The PDK used here is ASAP7 with modified .lib files: the timing, capacitance and power values were changed, while the .lef, .gds and wire RC files are unchanged. All results below are for the modified .lib, and differ from what the original PDK gives.

<file path="src/rtl/sf_fifo_pkg.sv">
// Shared types and EOP encodings for the store-and-forward FIFO packet bookkeeping.
package sf_fifo_pkg;

  typedef enum logic [1:0] {
    IDLE,
    IN_PKT,
    DISCARD
  } pkt_state_e;

  localparam int EOP_INBAND   = 0;
  localparam int EOP_SIDEBAND = 1;

endpackage

</file>
<file path="src/rtl/sf_eop_detect.sv">
// Combinational end-of-packet / error decode, in-band marker or sideband.
// Zero latency; no flow control of its own.
module sf_eop_detect
  import sf_fifo_pkg::*;
#(
  parameter int DATA_WIDTH = 32,
  parameter int EOP_MODE   = EOP_INBAND
) (
  input  logic [DATA_WIDTH-1:0] wdata_i,
  input  logic                  wr_eop_i,
  input  logic                  wr_err_i,
  output logic                  eop_o,
  output logic                  err_o
);

  logic inband_eop;

  // In-band marker: all bits above bit 0 clear; bit 0 carries the error flag.
  assign inband_eop = (wdata_i[DATA_WIDTH-1:1] == '0);

  assign eop_o = (EOP_MODE == EOP_SIDEBAND) ? wr_eop_i : inband_eop;
  assign err_o = (EOP_MODE == EOP_SIDEBAND) ? wr_err_i : wdata_i[0];

endmodule

</file>
<file path="src/rtl/sf_pkt_tracker.sv">
// Packet bookkeeping for the store-and-forward FIFO: commit/drop at EOP (+1 cycle), resident count (+2).
// Write back-pressure only at packet boundaries, when committed plus pending packets fill capacity.
module sf_pkt_tracker
  import sf_fifo_pkg::*;
#(
  parameter int DATA_WIDTH  = 32,
  parameter int EOP_MODE    = EOP_INBAND,
  parameter int MAX_PKT_LEN = 256,
  parameter int PKT_CNT_LG2 = 4,
  localparam int LEN_W      = $clog2(MAX_PKT_LEN + 1),
  localparam int CNT_W      = PKT_CNT_LG2 + 1
) (
  input  logic                  clk,
  input  logic                  rst,
  input  logic                  wr_valid_i,
  input  logic [DATA_WIDTH-1:0] wdata_i,
  input  logic                  wr_eop_i,
  input  logic                  wr_err_i,
  output logic                  wr_ready_o,
  input  logic                  rd_pop_i,
  input  logic                  rd_eop_i,
  output logic                  eop_o,
  output logic [LEN_W-1:0]      wr_len_o,
  output logic                  commit_o,
  output logic                  drop_o,
  output logic                  pkt_avail_o,
  output logic [CNT_W-1:0]      pkt_cnt_o
);

  localparam logic [LEN_W-1:0] MAX_LEN = LEN_W'(MAX_PKT_LEN);
  localparam logic [CNT_W:0]   CAP     = (CNT_W + 1)'(1) << PKT_CNT_LG2;

  pkt_state_e       state_q;
  logic [LEN_W-1:0] len_q;
  logic [LEN_W-1:0] len_inc;
  logic             commit_q;
  logic             drop_q;
  logic [CNT_W-1:0] cnt_q;
  logic [CNT_W-1:0] cnt_d;
  logic [CNT_W:0]   occupancy;
  logic             eop_raw;
  logic             err;
  logic             accepted;
  logic             pop_eop;

  sf_eop_detect #(
    .DATA_WIDTH (DATA_WIDTH),
    .EOP_MODE   (EOP_MODE)
  ) u_eop_detect (
    .wdata_i  (wdata_i),
    .wr_eop_i (wr_eop_i),
    .wr_err_i (wr_err_i),
    .eop_o    (eop_raw),
    .err_o    (err)
  );

  // The pending commit is counted so the counter cannot overflow one cycle later.
  assign occupancy  = {1'b0, cnt_q} + {{CNT_W{1'b0}}, commit_q};
  assign wr_ready_o = !((state_q == IDLE) && (occupancy == CAP));
  assign accepted   = wr_valid_i & wr_ready_o;
  assign eop_o      = accepted & eop_raw;
  assign len_inc    = len_q + LEN_W'(1);

  always_ff @(posedge clk or posedge rst) begin
    if (rst) begin
      state_q  <= IDLE;
      len_q    <= '0;
      commit_q <= 1'b0;
      drop_q   <= 1'b0;
    end else begin
      commit_q <= 1'b0;
      drop_q   <= 1'b0;
      if (accepted) begin
        unique case (state_q)
          IDLE: begin
            if (eop_raw) begin
              commit_q <= ~err;
              drop_q   <= err;
              len_q    <= '0;
            end else begin
              state_q <= IN_PKT;
              len_q   <= LEN_W'(1);
            end
          end
          IN_PKT: begin
            if (eop_raw) begin
              commit_q <= ~err;
              drop_q   <= err;
              state_q  <= IDLE;
              len_q    <= '0;
            end else begin
              len_q <= len_inc;
              if (len_inc == MAX_LEN) state_q <= DISCARD;
            end
          end
          DISCARD: begin
            // Length stays saturated at MAX_LEN until the EOP closes the packet.
            if (eop_raw) begin
              drop_q  <= 1'b1;
              state_q <= IDLE;
              len_q   <= '0;
            end
          end
          default: begin
            state_q <= IDLE;
            len_q   <= '0;
          end
        endcase
      end
    end
  end

  assign pop_eop = rd_pop_i & rd_eop_i;

  always_comb begin
    cnt_d = cnt_q;
    if (commit_q && !pop_eop) begin
      cnt_d = cnt_q + CNT_W'(1);
    end else if (!commit_q && pop_eop && (cnt_q != '0)) begin
      cnt_d = cnt_q - CNT_W'(1);
    end
  end

  always_ff @(posedge clk or posedge rst) begin
    if (rst) begin
      cnt_q <= '0;
    end else begin
      cnt_q <= cnt_d;
    end
  end

  assign wr_len_o    = len_q;
  assign commit_o    = commit_q;
  assign drop_o      = drop_q;
  assign pkt_cnt_o   = cnt_q;
  assign pkt_avail_o = (cnt_q != '0);

endmodule

</file>
<file path="config.mk">
export PLATFORM = asap7
export DESIGN_NAME = sf_pkt_tracker
export DESIGN_NICKNAME = d
export VERILOG_FILES = /design/src/rtl/sf_fifo_pkg.sv /design/src/rtl/sf_eop_detect.sv /design/src/rtl/sf_pkt_tracker.sv
export SDC_FILE = /design/constraint.sdc
export NUM_CORES = 1
export LEC_CHECK = 0
export BUFFER_PORTS_ARGS = -buffer_cell BUFx2_ASAP7_75t_R
export CORE_MARGIN = 0.75
export CORE_UTILIZATION = 52
export CORNER = TC
export DETAILED_ROUTE_END_ITERATION = 12
export PLACE_DENSITY = 0.86
export SLEW_MARGIN = 20
export SYNTH_ARGS = -nofsm -noshare
export SYNTH_HDL_FRONTEND = slang
export SYNTH_SLANG_ARGS = --single-unit
export TC_NLDM_LIB_FILES = /design/modified/asap7sc7p5t_AO_RVT_TT_nldm_211120.lib /design/modified/asap7sc7p5t_INVBUF_RVT_TT_nldm_220122.lib /design/modified/asap7sc7p5t_OA_RVT_TT_nldm_211120.lib /design/modified/asap7sc7p5t_SIMPLE_RVT_TT_nldm_211120.lib /design/modified/asap7sc7p5t_SEQ_RVT_TT_nldm_220123.lib
</file>
<file path="constraint.sdc">
# times in ps, capacitances in fF
create_clock -name clk -period 410 [get_ports clk]
set_input_delay 102.5 -clock clk [delete_from_list [all_inputs] [get_ports clk]]
set_output_delay 102.5 -clock clk [all_outputs]
set_load 0.5 [all_outputs]
</file>
<file path="asap7_excerpts/config.mk">
# Some lines of asap7/config.mk
# A value set with ?= is a default, which the design's own settings replace.
export DONT_USE_CELLS          = *x1p*_ASAP7* *xp*_ASAP7*
export DONT_USE_CELLS          += SDF* ICG*
export IO_PLACER_H             ?= M4
export IO_PLACER_V             ?= M5
export MIN_ROUTING_LAYER       ?= M2
export MIN_CLK_ROUTING_LAYER   ?= M4
export MAX_ROUTING_LAYER       ?= M7
</file>
<file path="asap7_excerpts/tech.lef">
# Some lines of asap7/lef/asap7_tech_1x_201209.lef
LAYER M2
  TYPE ROUTING ;
  DIRECTION HORIZONTAL ;
  WIDTH 0.018 ;
  PITCH 0.045 0.036 ;
END M2
LAYER M3
  TYPE ROUTING ;
  DIRECTION VERTICAL ;
  PITCH 0.036 ;
  WIDTH 0.018 ;
END M3
LAYER M4
  TYPE ROUTING ;
  DIRECTION HORIZONTAL ;
  PITCH 0.048 ;
  WIDTH 0.024 ;
END M4
LAYER M5
  TYPE ROUTING ;
  DIRECTION VERTICAL ;
  PITCH 0.048 ;
  WIDTH 0.024 ;
END M5
LAYER M6
  TYPE ROUTING ;
  DIRECTION HORIZONTAL ;
  PITCH 0.064 ;
  WIDTH 0.032 ;
END M6
LAYER M7
  TYPE ROUTING ;
  DIRECTION VERTICAL ;
  PITCH 0.064 ;
  WIDTH 0.032 ;
  TYPE ROUTING ;
  DIRECTION VERTICAL ;
END M7
# Some lines of asap7/lef/asap7sc7p5t_28_R_1x_220121a.lef
SITE asap7sc7p5t
  CLASS CORE ;
  SIZE 0.054 BY 0.270 ;
END asap7sc7p5t
</file>
<file path="asap7_excerpts/setRC.tcl">
# Some lines of asap7/setRC.tcl
# Resistance in kohm and capacitance in fF, per um of wire. Final timing uses extracted values instead.
set_layer_rc -layer M2 -resistance 4.62311E-02 -capacitance 1.84542E-01
set_layer_rc -layer M3 -resistance 3.63251E-02 -capacitance 1.53955E-01
set_layer_rc -layer M4 -resistance 2.03083E-02 -capacitance 1.89434E-01
set_layer_rc -layer M5 -resistance 1.93005E-02 -capacitance 1.71593E-01
set_layer_rc -layer M6 -resistance 1.18619E-02 -capacitance 1.76146E-01
set_layer_rc -layer M7 -resistance 1.25311E-02 -capacitance 1.47030E-01
set_wire_rc -signal -resistance 3.23151E-02 -capacitance 1.73323E-01
set_wire_rc -clock -resistance 5.13971E-02 -capacitance 1.44549E-01
</file>
<file path="asap7_excerpts/modified/cells.lib">
/* Modified .lib (not the original ASAP7 values) */
/* An excerpt, not the whole library; the values are the modified ones that the flow read. Cells:
   for some kinds of gate, the type with the most instances after synthesis (run 1). Some cells of
   the worst setup path after layout (run 1) are included. Delay tables are given for some arcs of
   that path, cut to the rows and columns near its slews and loads. Further tables are examples,
   with their first few index points only. All files have the units and conditions of the first.
   Everything else is left out. */
/* /design/modified/asap7sc7p5t_AO_RVT_TT_nldm_211120.lib (modified) */
library (asap7sc7p5t_AO_RVT_TT_nldm_211120) {
  delay_model : table_lookup;
  capacitive_load_unit (1,ff);
  leakage_power_unit : "1pW";
  time_unit : "1ps";
  voltage_unit : "1V";
  nom_voltage : 0.7;
  lu_table_template (delay_template_7x7_x1) {
    variable_1 : input_net_transition;
    variable_2 : total_output_net_capacitance;
  }
  cell (AO21x1_ASAP7_75t_R) {
    area : 0.08748;
    leakage_power () {
      value : 143.173;
    }
    pin (Y) {
      direction : output;
      function : "(A1 * A2) + (B)";
      timing () {
        related_pin : "A1";
        timing_sense : positive_unate;
        timing_type : combinational;
        cell_rise (delay_template_7x7_x1) {
          index_1 ("5, 10, 20");
          index_2 ("0.72, 1.44, 2.88");
          values ( \
            "13.2945, 15.9039, 20.6454", \
            "14.1779, 16.786, 21.5232", \
            "15.8006, 18.4114, 23.1582" \
          );
        }
      }
    }
    pin (A1) {
      direction : input;
      capacitance : 0.745074;
    }
    pin (A2) {
      direction : input;
      capacitance : 0.763827;
    }
    pin (B) {
      direction : input;
      capacitance : 0.764788;
    }
  }
}
/* /design/modified/asap7sc7p5t_INVBUF_RVT_TT_nldm_220122.lib (modified) */
library (asap7sc7p5t_INVBUF_RVT_TT_nldm_211120) {
  lu_table_template (delay_template_7x7_x1) {
    variable_1 : input_net_transition;
    variable_2 : total_output_net_capacitance;
  }
  power_lut_template (power_template_7x7_x1) {
    variable_1 : input_transition_time;
    variable_2 : total_output_net_capacitance;
  }
  cell (BUFx12f_ASAP7_75t_R) {
    area : 0.26244;
    leakage_power () {
      value : 556.611;
    }
    pin (Y) {
      direction : output;
      function : "A";
    }
    pin (A) {
      direction : input;
      capacitance : 3.06917;
    }
  }
  cell (BUFx2_ASAP7_75t_R) {
    area : 0.0729;
    pin (Y) {
      direction : output;
      function : "A";
      timing () {
        related_pin : "A";
        timing_sense : positive_unate;
        timing_type : combinational;
        cell_rise (delay_template_7x7_x1) {
          index_1 ("10, 20");
          index_2 ("1.44, 2.88");
          values ( \
            "17.8019, 20.8899", \
            "20.8752, 23.9841" \
          );
        }
        cell_fall (delay_template_7x7_x1) {
          index_1 ("5, 10");
          index_2 ("1.44, 2.88");
          values ( \
            "17.3609, 20.2266", \
            "18.945, 21.8312" \
          );
        }
      }
    }
    pin (A) {
      direction : input;
      capacitance : 0.699905;
    }
  }
  cell (INVx1_ASAP7_75t_R) {
    area : 0.04374;
    leakage_power () {
      value : 51.1588;
    }
    pin (Y) {
      direction : output;
      function : "!A";
      timing () {
        related_pin : "A";
        timing_sense : negative_unate;
        timing_type : combinational;
        cell_rise (delay_template_7x7_x1) {
          index_1 ("5, 10");
          index_2 ("0.72, 1.44");
          values ( \
            "4.07522, 5.80634", \
            "5.13262, 6.85338" \
          );
        }
      }
      internal_power () {
        related_pin : "A";
        rise_power (power_template_7x7_x1) {
          index_1 ("5, 10, 20");
          index_2 ("0.72, 1.44, 2.88");
          values ( \
            "0.16048, 0.164679, 0.167516", \
            "0.153433, 0.157394, 0.158607", \
            "0.150962, 0.153466, 0.158444" \
          );
        }
      }
    }
    pin (A) {
      direction : input;
      capacitance : 0.638526;
    }
  }
}
/* /design/modified/asap7sc7p5t_OA_RVT_TT_nldm_211120.lib (modified) */
library (asap7sc7p5t_OA_RVT_TT_nldm_211120) {
  lu_table_template (delay_template_7x7_x1) {
    variable_1 : input_net_transition;
    variable_2 : total_output_net_capacitance;
  }
  power_lut_template (power_template_7x7_x1) {
    variable_1 : input_transition_time;
    variable_2 : total_output_net_capacitance;
  }
  cell (OAI21x1_ASAP7_75t_R) {
    area : 0.11664;
    leakage_power () {
      value : 152.693;
    }
    pin (Y) {
      direction : output;
      function : "(!A1 * !A2) + (!B)";
      timing () {
        related_pin : "A1";
        timing_sense : negative_unate;
        timing_type : combinational;
        cell_rise (delay_template_7x7_x1) {
          index_1 ("5, 10, 20");
          index_2 ("0.72, 1.44, 2.88");
          values ( \
            "10.4349, 13.3132, 19.0256", \
            "11.9671, 14.8743, 20.6227", \
            "15.1452, 18.2032, 23.9716" \
          );
        }
      }
      internal_power () {
        related_pin : "B";
        when : "(!A1 * A2)";
        rise_power (power_template_7x7_x1) {
          index_1 ("5, 10, 20");
          index_2 ("0.72, 1.44");
          values ( \
            "0.455621, 0.460515", \
            "0.44235, 0.451213", \
            "0.436583, 0.439173" \
          );
        }
      }
    }
    pin (A1) {
      direction : input;
      capacitance : 1.29038;
    }
    pin (A2) {
      direction : input;
      capacitance : 1.1049;
    }
    pin (B) {
      direction : input;
      capacitance : 1.4508;
    }
  }
}
/* /design/modified/asap7sc7p5t_SIMPLE_RVT_TT_nldm_211120.lib (modified) */
library (asap7sc7p5t_SIMPLE_RVT_TT_nldm_211120) {
  lu_table_template (delay_template_7x7_x1) {
    variable_1 : input_net_transition;
    variable_2 : total_output_net_capacitance;
  }
  cell (AND3x1_ASAP7_75t_R) {
    area : 0.08748;
    leakage_power () {
      value : 85.646;
    }
    pin (Y) {
      direction : output;
      function : "(A * B * C)";
      timing () {
        related_pin : "A";
        timing_sense : positive_unate;
        timing_type : combinational;
        cell_rise (delay_template_7x7_x1) {
          index_1 ("5, 10");
          index_2 ("0.72, 1.44, 2.88");
          values ( \
            "13.361, 15.6682, 19.6141", \
            "14.1514, 16.4875, 20.388" \
          );
        }
      }
    }
    pin (A) {
      direction : input;
      capacitance : 0.542575;
    }
    pin (B) {
      direction : input;
      capacitance : 0.508774;
    }
    pin (C) {
      direction : input;
      capacitance : 0.508107;
    }
  }
  cell (FAx1_ASAP7_75t_R) {
    area : 0.20412;
    leakage_power () {
      value : 275.846;
    }
    pin (CON) {
      direction : output;
      function : "(!A * !B) + (!A * !CI) + (!B * !CI)";
      timing () {
        related_pin : "A";
        timing_sense : negative_unate;
        timing_type : combinational;
        cell_rise (delay_template_7x7_x1) {
          index_1 ("5, 10");
          index_2 ("0.72, 1.44");
          values ( \
            "13.6005, 17.5902", \
            "14.7334, 18.7611" \
          );
        }
      }
    }
    pin (SN) {
      direction : output;
      function : "(A * B * !CI) + (A * !B * CI) + (!A * B * CI) + (!A * !B * !CI)";
    }
    pin (A) {
      direction : input;
      capacitance : 1.75388;
    }
    pin (B) {
      direction : input;
      capacitance : 1.91684;
    }
    pin (CI) {
      direction : input;
      capacitance : 1.43468;
    }
  }
  cell (NAND2x1_ASAP7_75t_R) {
    area : 0.08748;
    leakage_power () {
      value : 68.4266;
    }
    pin (Y) {
      direction : output;
      function : "(!A) + (!B)";
      timing () {
        related_pin : "A";
        timing_sense : negative_unate;
        timing_type : combinational;
        cell_rise (delay_template_7x7_x1) {
          index_1 ("5, 10, 20");
          index_2 ("0.72, 1.44, 2.88");
          values ( \
            "10.6884, 13.7415, 19.6965", \
            "12.4553, 15.6086, 21.5437", \
            "16.2232, 19.3171, 25.3257" \
          );
        }
      }
    }
    pin (A) {
      direction : input;
      capacitance : 1.28724;
    }
    pin (B) {
      direction : input;
      capacitance : 1.28743;
    }
  }
  cell (NOR2x1_ASAP7_75t_R) {
    area : 0.08748;
    leakage_power () {
      value : 63.1884;
    }
    pin (Y) {
      direction : output;
      function : "(!A * !B)";
      timing () {
        related_pin : "B";
        timing_sense : negative_unate;
        timing_type : combinational;
        cell_rise (delay_template_7x7_x1) {
          index_1 ("20, 40, 80");
          index_2 ("1.44, 2.88");
          values ( \
            "10.6029, 14.4874", \
            "13.6773, 18.6666", \
            "17.6599, 24.3215" \
          );
        }
      }
    }
    pin (A) {
      direction : input;
      capacitance : 1.36185;
    }
    pin (B) {
      direction : input;
      capacitance : 1.38336;
    }
  }
  cell (OR3x1_ASAP7_75t_R) {
    area : 0.08748;
    leakage_power () {
      value : 105.702;
    }
    pin (Y) {
      direction : output;
      function : "(A) + (B) + (C)";
    }
    pin (A) {
      direction : input;
      capacitance : 0.739386;
    }
    pin (B) {
      direction : input;
      capacitance : 0.691328;
    }
    pin (C) {
      direction : input;
      capacitance : 0.691685;
    }
  }
  cell (OR4x1_ASAP7_75t_R) {
    area : 0.10206;
    pin (Y) {
      direction : output;
      function : "(A) + (B) + (C) + (D)";
      timing () {
        related_pin : "D";
        timing_sense : positive_unate;
        timing_type : combinational;
        cell_fall (delay_template_7x7_x1) {
          index_1 ("5, 10");
          index_2 ("0.72, 1.44");
          values ( \
            "22.0044, 24.4469", \
            "22.6108, 25.0457" \
          );
        }
      }
    }
    pin (A) {
      direction : input;
      capacitance : 0.745219;
    }
    pin (B) {
      direction : input;
      capacitance : 0.689819;
    }
    pin (C) {
      direction : input;
      capacitance : 0.684721;
    }
    pin (D) {
      direction : input;
      capacitance : 0.70904;
    }
  }
  cell (OR4x2_ASAP7_75t_R) {
    area : 0.11664;
    pin (Y) {
      direction : output;
      function : "(A) + (B) + (C) + (D)";
      timing () {
        related_pin : "C";
        timing_sense : positive_unate;
        timing_type : combinational;
        cell_fall (delay_template_7x7_x1) {
          index_1 ("10, 20, 40");
          index_2 ("2.88, 5.76, 11.52, 23.04");
          values ( \
            "30.3363, 34.7738, 41.9695, 54.375", \
            "31.5286, 35.9813, 43.1791, 55.5856", \
            "33.8394, 38.2815, 45.4867, 57.8846" \
          );
        }
      }
    }
    pin (A) {
      direction : input;
      capacitance : 0.742815;
    }
    pin (B) {
      direction : input;
      capacitance : 0.689471;
    }
    pin (C) {
      direction : input;
      capacitance : 0.685405;
    }
    pin (D) {
      direction : input;
      capacitance : 0.707172;
    }
  }
  cell (OR5x1_ASAP7_75t_R) {
    area : 0.11664;
    pin (Y) {
      direction : output;
      function : "(A) + (B) + (C) + (D) + (E)";
      timing () {
        related_pin : "E";
        timing_sense : positive_unate;
        timing_type : combinational;
        cell_fall (delay_template_7x7_x1) {
          index_1 ("5, 10");
          index_2 ("0.72, 1.44, 2.88");
          values ( \
            "27.2569, 29.9915, 34.3379", \
            "27.9181, 30.6306, 35.0021" \
          );
        }
      }
    }
    pin (A) {
      direction : input;
      capacitance : 0.645826;
    }
    pin (B) {
      direction : input;
      capacitance : 0.587084;
    }
    pin (C) {
      direction : input;
      capacitance : 0.585008;
    }
    pin (D) {
      direction : input;
      capacitance : 0.585795;
    }
    pin (E) {
      direction : input;
      capacitance : 0.63243;
    }
  }
  cell (TIEHIx1_ASAP7_75t_R) {
    area : 0.04374;
    leakage_power () {
      value : 1.03466;
    }
    pin (H) {
      direction : output;
      function : "1";
    }
  }
  cell (XNOR2x2_ASAP7_75t_R) {
    area : 0.16038;
    leakage_power () {
      value : 234.172;
    }
    pin (Y) {
      direction : output;
      function : "(A * B) + (!A * !B)";
      timing () {
        related_pin : "A";
        timing_sense : positive_unate;
        timing_type : combinational;
        when : "B";
        cell_rise (delay_template_7x7_x1) {
          index_1 ("5, 10, 20");
          index_2 ("1.44, 2.88");
          values ( \
            "12.9596, 15.1467", \
            "13.6429, 15.8297", \
            "14.9733, 17.1529" \
          );
        }
      }
    }
    pin (A) {
      direction : input;
      capacitance : 1.16719;
    }
    pin (B) {
      direction : input;
      capacitance : 1.12842;
    }
  }
}
/* /design/modified/asap7sc7p5t_SEQ_RVT_TT_nldm_220123.lib (modified) */
library (asap7sc7p5t_SEQ_RVT_TT_nldm_220123) {
  lu_table_template (delay_template_7x7) {
    variable_1 : input_net_transition;
    variable_2 : total_output_net_capacitance;
  }
  power_lut_template (passive_power_template_7x1) {
    variable_1 : input_transition_time;
  }
  cell (DFFASRHQNx1_ASAP7_75t_R) {
    area : 0.37908;
    leakage_power () {
      value : 380.893;
    }
    pin (QN) {
      direction : output;
      function : "IQN";
      timing () {
        related_pin : "CLK";
        timing_sense : non_unate;
        timing_type : rising_edge;
        cell_rise (delay_template_7x7) {
          index_1 ("5, 10, 20");
          index_2 ("0.72, 1.44, 2.88");
          values ( \
            "34.3616, 37.8366, 43.5511", \
            "35.5172, 38.9911, 44.7094", \
            "37.7653, 41.2508, 46.9629" \
          );
        }
      }
    }
    pin (CLK) {
      direction : input;
      capacitance : 0.555479;
      internal_power () {
        when : "(!D * !RESETN * !SETN * !QN)";
        rise_power (passive_power_template_7x1) {
          index_1 ("5, 10, 20");
          values ( \
            "0.208271, 0.206004, 0.202198" \
          );
        }
      }
    }
    pin (D) {
      direction : input;
      capacitance : 0.674015;
    }
    pin (RESETN) {
      direction : input;
      capacitance : 0.887748;
    }
    pin (SETN) {
      direction : input;
      capacitance : 1.29534;
    }
    ff (IQN,IQNN) {
      clear : "!SETN";
      clocked_on : "CLK";
      next_state : "!D";
      preset : "!RESETN";
    }
  }
}
</file>
(results with the modified .lib)
* Cells and area after synthesis (run 1), for the excerpt's cell types
** Cells by type
- INVx1 :: number 24, area 1.050 µm²
- DFFASRHQNx1 :: number 18, area 6.823 µm²
- OAI21x1 :: number 7, area 0.816 µm²
- NOR2x1 :: number 7, area 0.612 µm²
- OR3x1 :: number 7, area 0.612 µm²
- OR4x1 :: number 6, area 0.612 µm²
- AND3x1 :: number 6, area 0.525 µm²
- AO21x1 :: number 5, area 0.437 µm²
- XNOR2x2 :: number 4, area 0.642 µm²
- OR5x1 :: number 4, area 0.467 µm²
- FAx1 :: number 2, area 0.408 µm²
- BUFx12f :: number 1, area 0.262 µm²
- OR4x2 :: number 1, area 0.117 µm²
- NAND2x1 :: number 1, area 0.087 µm²
- TIEHIx1 :: number 1, area 0.044 µm²
- types not in the excerpt (14) :: number 29, area 3.135 µm²
- total :: number 123, area 16.650 µm²

* Cell delays on the worst setup path of the routed design (run 1)
Extracted parasitics: loads include the wires, and delays are computed at the effective capacitance, not at the whole load.
** Launch
- Kind :: input to output
- Input arrival :: 102.5 ps
** Arc by arc
- BUFx2 :: arc A->Y, transitions fall->fall, wire delay to the input 0.0 ps, slew at the input 0.1 ps, fanout 1, load 0.75 fF, arc delay 14.4 ps, output arrival 117.0 ps
- OR4x1 :: arc D->Y, transitions fall->fall, wire delay to the input 0.0 ps, slew at the input 6.8 ps, fanout 1, load 0.90 fF, arc delay 22.8 ps, output arrival 139.8 ps
- OR5x1 :: arc E->Y, transitions fall->fall, wire delay to the input 0.1 ps, slew at the input 9.1 ps, fanout 1, load 0.92 fF, arc delay 28.5 ps, output arrival 168.4 ps
- OR4x2 :: arc C->Y, transitions fall->fall, wire delay to the input 0.1 ps, slew at the input 10.5 ps, fanout 7, load 6.81 fF, arc delay 35.6 ps, output arrival 204.1 ps
- NOR2x1 :: arc B->Y, transitions fall->rise, wire delay to the input 1.3 ps, slew at the input 23.3 ps, fanout 3, load 1.92 fF, arc delay 12.4 ps, output arrival 217.8 ps
- BUFx2 :: arc A->Y, transitions rise->rise, wire delay to the input 0.2 ps, slew at the input 16.9 ps, fanout 1, load 0.67 fF, arc delay 18.2 ps, output arrival 236.2 ps
** At the end point
- Data arrival time :: 236.3 ps
- Data required time :: 307.5 ps
- Setup slack :: 71.2 ps

(results with the modified .lib)
==> flow_summary.ini, run 1 <==
[synth]
yosysSeqAreaShare_pct = 40.98
ys_types = 29
synth.most_common_cell = INVx1
dominantRegCellSynth = DFFASRHQNx1
yosysWarnings = 1
synth_top_area_share_pct = 40.98
ys_ff_latch = 18
syn_area_um2 = 16.65
synthTopCellsByArea = DFFASRHQNx1 41%, INVx1 6.3%, OAI21x1 4.9%
synthCells = 123
synth_common_cells = 24 x INVx1, 18 x DFFASRHQNx1, 7 x NOR2x1, 7 x OAI21x1, 7 x OR3x1
syn_avg_cell_area_um2 = 0.1354
yosys.area.top_type = DFFASRHQNx1
async_reset_ff_share_pct = 100.0

[critical_path]
required_ps = 308
crit_top_cell = BUFx2
startpoint = wdata_i[28]
crit_slowest_cell = OR4x2
critPathMaxFanout = 7
worstReg2RegEnd = wr_len_o[2]
crit_path_end = eop_o
crit_family = simple AND/OR/NAND/NOR gates
ff2ff_path_depth = 6
worstPathArrival_ps = 236
worstSetupPathType = in -> out
cp-start-kind = primary input
critical_path.max_stage_delay_ps = 36
end_kind = output pin
critPathBufInv = 2
r2r_setup_slack_ps = 177
path_depth = 6
rr_startpoint = pkt_cnt_o[2]
cp_cell_sequence = BUFx2 -> OR4x1 -> OR5x1 -> OR4x2 -> NOR2x1 -> BUFx2

[drt]
drc_errors = 0
ant_nets = 0
wl_per_cell_um = 1.369
via_per_inst = 5.852
drt_iter0_markers = 46
wl_um = 323
first_pass_iters = 2
num_vias = 1381

[clocking]
cts_resized = 0
insertion_delay_ps = 44
cts_max_level = 1
cts_tree = done
clk_pin_slew_ps = 30
numCtsBuffers = 3
cts_sinks = 18
clk_path_buf_depth = 2
root_buffer = BUFx2
holdBufCountCts = 0
post-cts-setup-buffers = 0

[finish]
final_util_pct = 73.99
diodes = 0
area_growth_pct = 34.77
fin_area_um2 = 22.44
drive_gt1_share_pct = 40.31
nNetsFinal = 239
instances_no_fill = 236

[sta]
hold_ws_ps = 47.33
drv_slew = 0
finalSetupTns_ps = 0
rsz0062_at_grt = no
fmax_ghz = 2.952
period_needed_ps = 338.8
finClkSkew_ps = 3.622
finalHoldViolCount = 0
finalSetupViolCount = 0
fin_crit_sh_pct = 82.63
relSlewSlack_pct = 68.05
fin_ws_ps = 71.23
worstMarginPinSlew_ps = 102.2

[power]
leakage_nw = 15.55
p_per_area_nw_per_um2 = 7195
ir_drop_uv = 3931
power_mw = 0.1614

[min_path]
hold_class = reg -> reg
holdPathStages = 1
worstHoldStart = pkt_cnt_o[1]

[floorplanning]
pin_count = 58
die_h_um = 7.158
placeableCoreArea_um2 = 30.33
dieWidth_um = 7.158
die_area_um2 = 51.24
num_rows = 20
start_util_pct = 54.90

[grt]
grt_max_degree = 19
grt_pass1_wl_um = 568
gr-total-overflow = 0
grt_util_all_layers_pct = 8.540
grt_pass1_vias = 1442

[placement]
dp_slack_ps = 72.42
hpwl_um = 280.6
portBuffers = 55
place_congestion = 0.5370
place_inst = 233
placed_area_um2 = 22.22

[job]
drv_cap = 0

[outcome]
status = finished, final reports clean
cell type report:
| type | instances | area [um^2] |
|---|---|---|
| repair buffers | 55 | 4.010 |
| tie cells | 18 | 0.7873 |
| clock buffers | 3 | 0.2187 |
| multi-input cells | 78 | 8.384 |
| inverters | 24 | 1.050 |
| flip-flops and latches | 18 | 6.823 |
| fillers | 162 | 7.888 |
| well taps | 40 | 1.166 |
worst reg2reg max path: stages (launching register included):
cell         delay (ps)
DFFASRHQNx1          56
AND4x1               27
AND4x1               24
OR3x1                28
AO21x2               41
OAI21x1              15
OA211x2              38
logic make-up after synthesis:
group,share of synthesized area [%]
and+or+nand+nor,26.27
AOI/OAI and AO/OA,16.81
adders and majority gates,2.452
DFF,40.98
xor gates and xnor gates,4.816
buffers and inverters,8.406
other,0.2627
metal layers:
layer  global-route usage, %  wire length, um  vias to the layer above  part of all wire, %
M2                     18.22              110                      708                   34
M4                     5.246               50                       20                   15
M3                     15.94              147                      101                   46
M7                         0                0                        -                    0
M1                         -                -                      552                    -
M5                     2.929               14                        0                  4.3
M6                         0                0                        0                    0
state kept, by name (all words and copies together), names as in the netlist:
name	cells
commit_o	1
wr_len_o	9
pkt_cnt_o	5
drop_o	1
state_q	2
cells in the final DEF, fill, tap and decap left out, types with 4 or more instances in the layout:
cell type and count:
AO21x1 5, OR4x1 6, TIEHIx1 18, XNOR2x2 4
DFFASRHQNx1 18, OR5x1 4, AND3x1 6, NOR2x1 7
OR3x1 7, BUFx2 58, INVx1 24, AND2x2 5
AND4x1 4, OAI21x1 7
where the power goes:
group | total [mW] | switching (mW) | internal, mW
registers | 0.0648 | 0.0200 | 0.0449
logic | 0.0723 | 0.0327 | 0.0395
clock network | 0.0243 | 0.0170 | 0.00737
total | 0.161 | 0.0697 | 0.0918
how the worst min path moves through the flow:
stage	endpoint	slack (ps)
floorplan	pkt_cnt_o[1]	45
global placement	pkt_cnt_o[1]	48
detailed placement	pkt_cnt_o[1]	49
CTS	pkt_cnt_o[1]	47
global route	pkt_cnt_o[1]	49
finish	pkt_cnt_o[1]	47
Note: power is estimated with default switching activity, not from simulation.
==> run 2: changes to the inputs <==
- CORE_UTILIZATION: 52 -> 44
- PLACE_DENSITY: 0.86 -> 0.78
- clock period: 410 -> 295 ps (I/O delays scaled with it)
(results with the modified .lib)
==> run 2 against run 1 <==
Effect of this change:
- sequential power increased by 37%
- global-route usage down 0.86 points
- worst setup slack got worse by 66 ps
- power grew 54%
- count of clock-buffer cells in the layout rose by 1
- combinational power up 58%
- critical path depth decreased by 1
- die area is 14% higher
- wire length rose by 6.2%
- flip-flop and latch count unchanged
- largest cell class unchanged
==> flow_summary.ini, run 2 (synthesized netlist as in run 1, its figures left out) <==
[outcome]
status = finished, final reports clean

[power]
ir_drop_uv = 2715
p_per_area_nw_per_um2 = 10800
power_mw = 0.2493
leakage_nw = 16.02

[floorplanning]
placeableCoreArea_um2 = 36.25
die_h_um = 7.651
num_rows = 22
pin_count = 58
start_util_pct = 45.94
dieWidth_um = 7.651
die_area_um2 = 58.54

[critical_path]
critical_path.max_stage_delay_ps = 55
required_ps = 221
crit_slowest_cell = DFFASRHQNx1
cp-start-kind = flip-flop
cp_cell_sequence = AND4x1 -> AND4x1 -> OR3x1 -> NOR2x1 -> BUFx2
worstSetupPathType = reg -> out
crit_top_cell = AND4x1
worstPathArrival_ps = 216
critPathMaxFanout = 7
end_kind = output pin

[placement]
hpwl_um = 285.4
place_congestion = 0.5419
portBuffers = 55
placed_area_um2 = 22.34

[finish]
drive_gt1_share_pct = 41.79
layout_common_cells = 58 x BUFx2, 24 x INVx1, 18 x DFFASRHQNx1, 18 x TIEHIx1
largest_reg_flops = 9
final_util_pct = 63.68
nNetsFinal = 243
fill_cells = 191
area_growth_pct = 38.62
layout_commonest_cell = BUFx2
fin_area_um2 = 23.08
diodes = 0

[clocking]
insertion_delay_ps = 45
post-cts-setup-buffers = 0
cts_sinks = 18
clk_path_buf_depth = 2
cts_resized = 0
root_buffer = BUFx2
cts_tree = done
numCtsBuffers = 3
holdBufCountCts = 0
cts_max_level = 1
clk_pin_slew_ps = 34

[drt]
dr_wl_m4_um = 45
wl_um = 343
num_vias = 1436
dr_wl_m3_um = 170
m2Wirelength_um = 117
topRoutingLayerUsed = M5
ant_nets = 0
wl_per_cell_um = 1.400
drt_iter0_markers = 52
via_per_inst = 5.861
drc_errors = 0
first_pass_iters = 4

[sta]
worstMarginPinSlew_ps = 103.3
relSlewSlack_pct = 67.71
fin_crit_sh_pct = 98.18
fmax_ghz = 3.453
finClkSkew_ps = 4.270
period_needed_ps = 289.6
rsz0062_at_grt = no
drv_slew = 0
finalHoldViolCount = 0
finalSetupViolCount = 0
finalSetupTns_ps = 0

[min_path]
hold_class = in -> reg

[grt]
gr-total-overflow = 0
grt_util_all_layers_pct = 7.681
grt_pass1_vias = 1447
grt_pass1_wl_um = 584
grt_max_degree = 19

[job]
drv_cap = 0
[run 2: changes by cell type in the layout (fill, tap and decap cells not counted), sizes merged]
cell | previous run | this run
BUF | 58 | 63
[run 2: final timing paths]
| kind | slack (ps) | endpoint | depth (start not counted) | start |
|---|---|---|---|---|
| max in group asynchronous | 218 | wr_len_o[2] | 2 | rst |
| setup reg to reg | 61 | wr_len_o[2] | 6 | state_q[1] |
| setup / recovery | 5 | eop_o | 5 | pkt_cnt_o[3] |
| hold reg to reg | 53 | wr_len_o[4] | 2 | wr_len_o[4] |
| min in group asynchronous | 55 | pkt_cnt_o[0] | 2 | rst |
| hold / removal | 41 | commit_o | 3 | wdata_i[0] |
[run 2: routing by layer]
| layer | vias up | global-route usage (%) |
|---|---|---|
| M1 | 561 | - |
| M2 | 759 | 15.71 |
| M3 | 101 | 15.41 |
| M4 | 15 | 3.733 |
| M5 | 0 | 2.731 |
| M6 | 0 | 0 |
| M7 | - | 0 |
[run 2: critical path: cells and delay by family, from the launching register on]
family | cells | cell delay [ps]
flip-flops | 1 | 55
AND/OR/NAND/NOR | 4 | 94
buffers and inverters | 1 | 20
[run 2: cell type report]
type                       count  area (um^2)  area share (%)
multi-input combinational     78        8.384           36.32
tap                           44        1.283           5.559
inverter                      24        1.050           4.548
sequential                    18        6.823           29.56
clock buffer                   4       0.3937           1.706
tie                           18       0.7873           3.411
timing repair buffer          59        4.359           18.89
[run 2: stage by stage]
step           setup WS [ps]  hold slack [ps]  std cells
2_1_floorplan          45.02            45.07        140
3_3_place_gp           15.81            47.48        237
3_5_place_dp           16.05            49.42        237
4_1_cts                4.912            40.20        241
5_1_grt             0.002498            40.46        245
6_report               5.374            40.66        245
[run 2: where the power goes]
| part | switching (mW) | total [mW] | internal [mW] |
|---|---|---|---|
| clock | 0.0258 | 0.0468 | 0.0210 |
| sequential | 0.0265 | 0.0888 | 0.0623 |
| combinational | 0.0506 | 0.114 | 0.0631 |
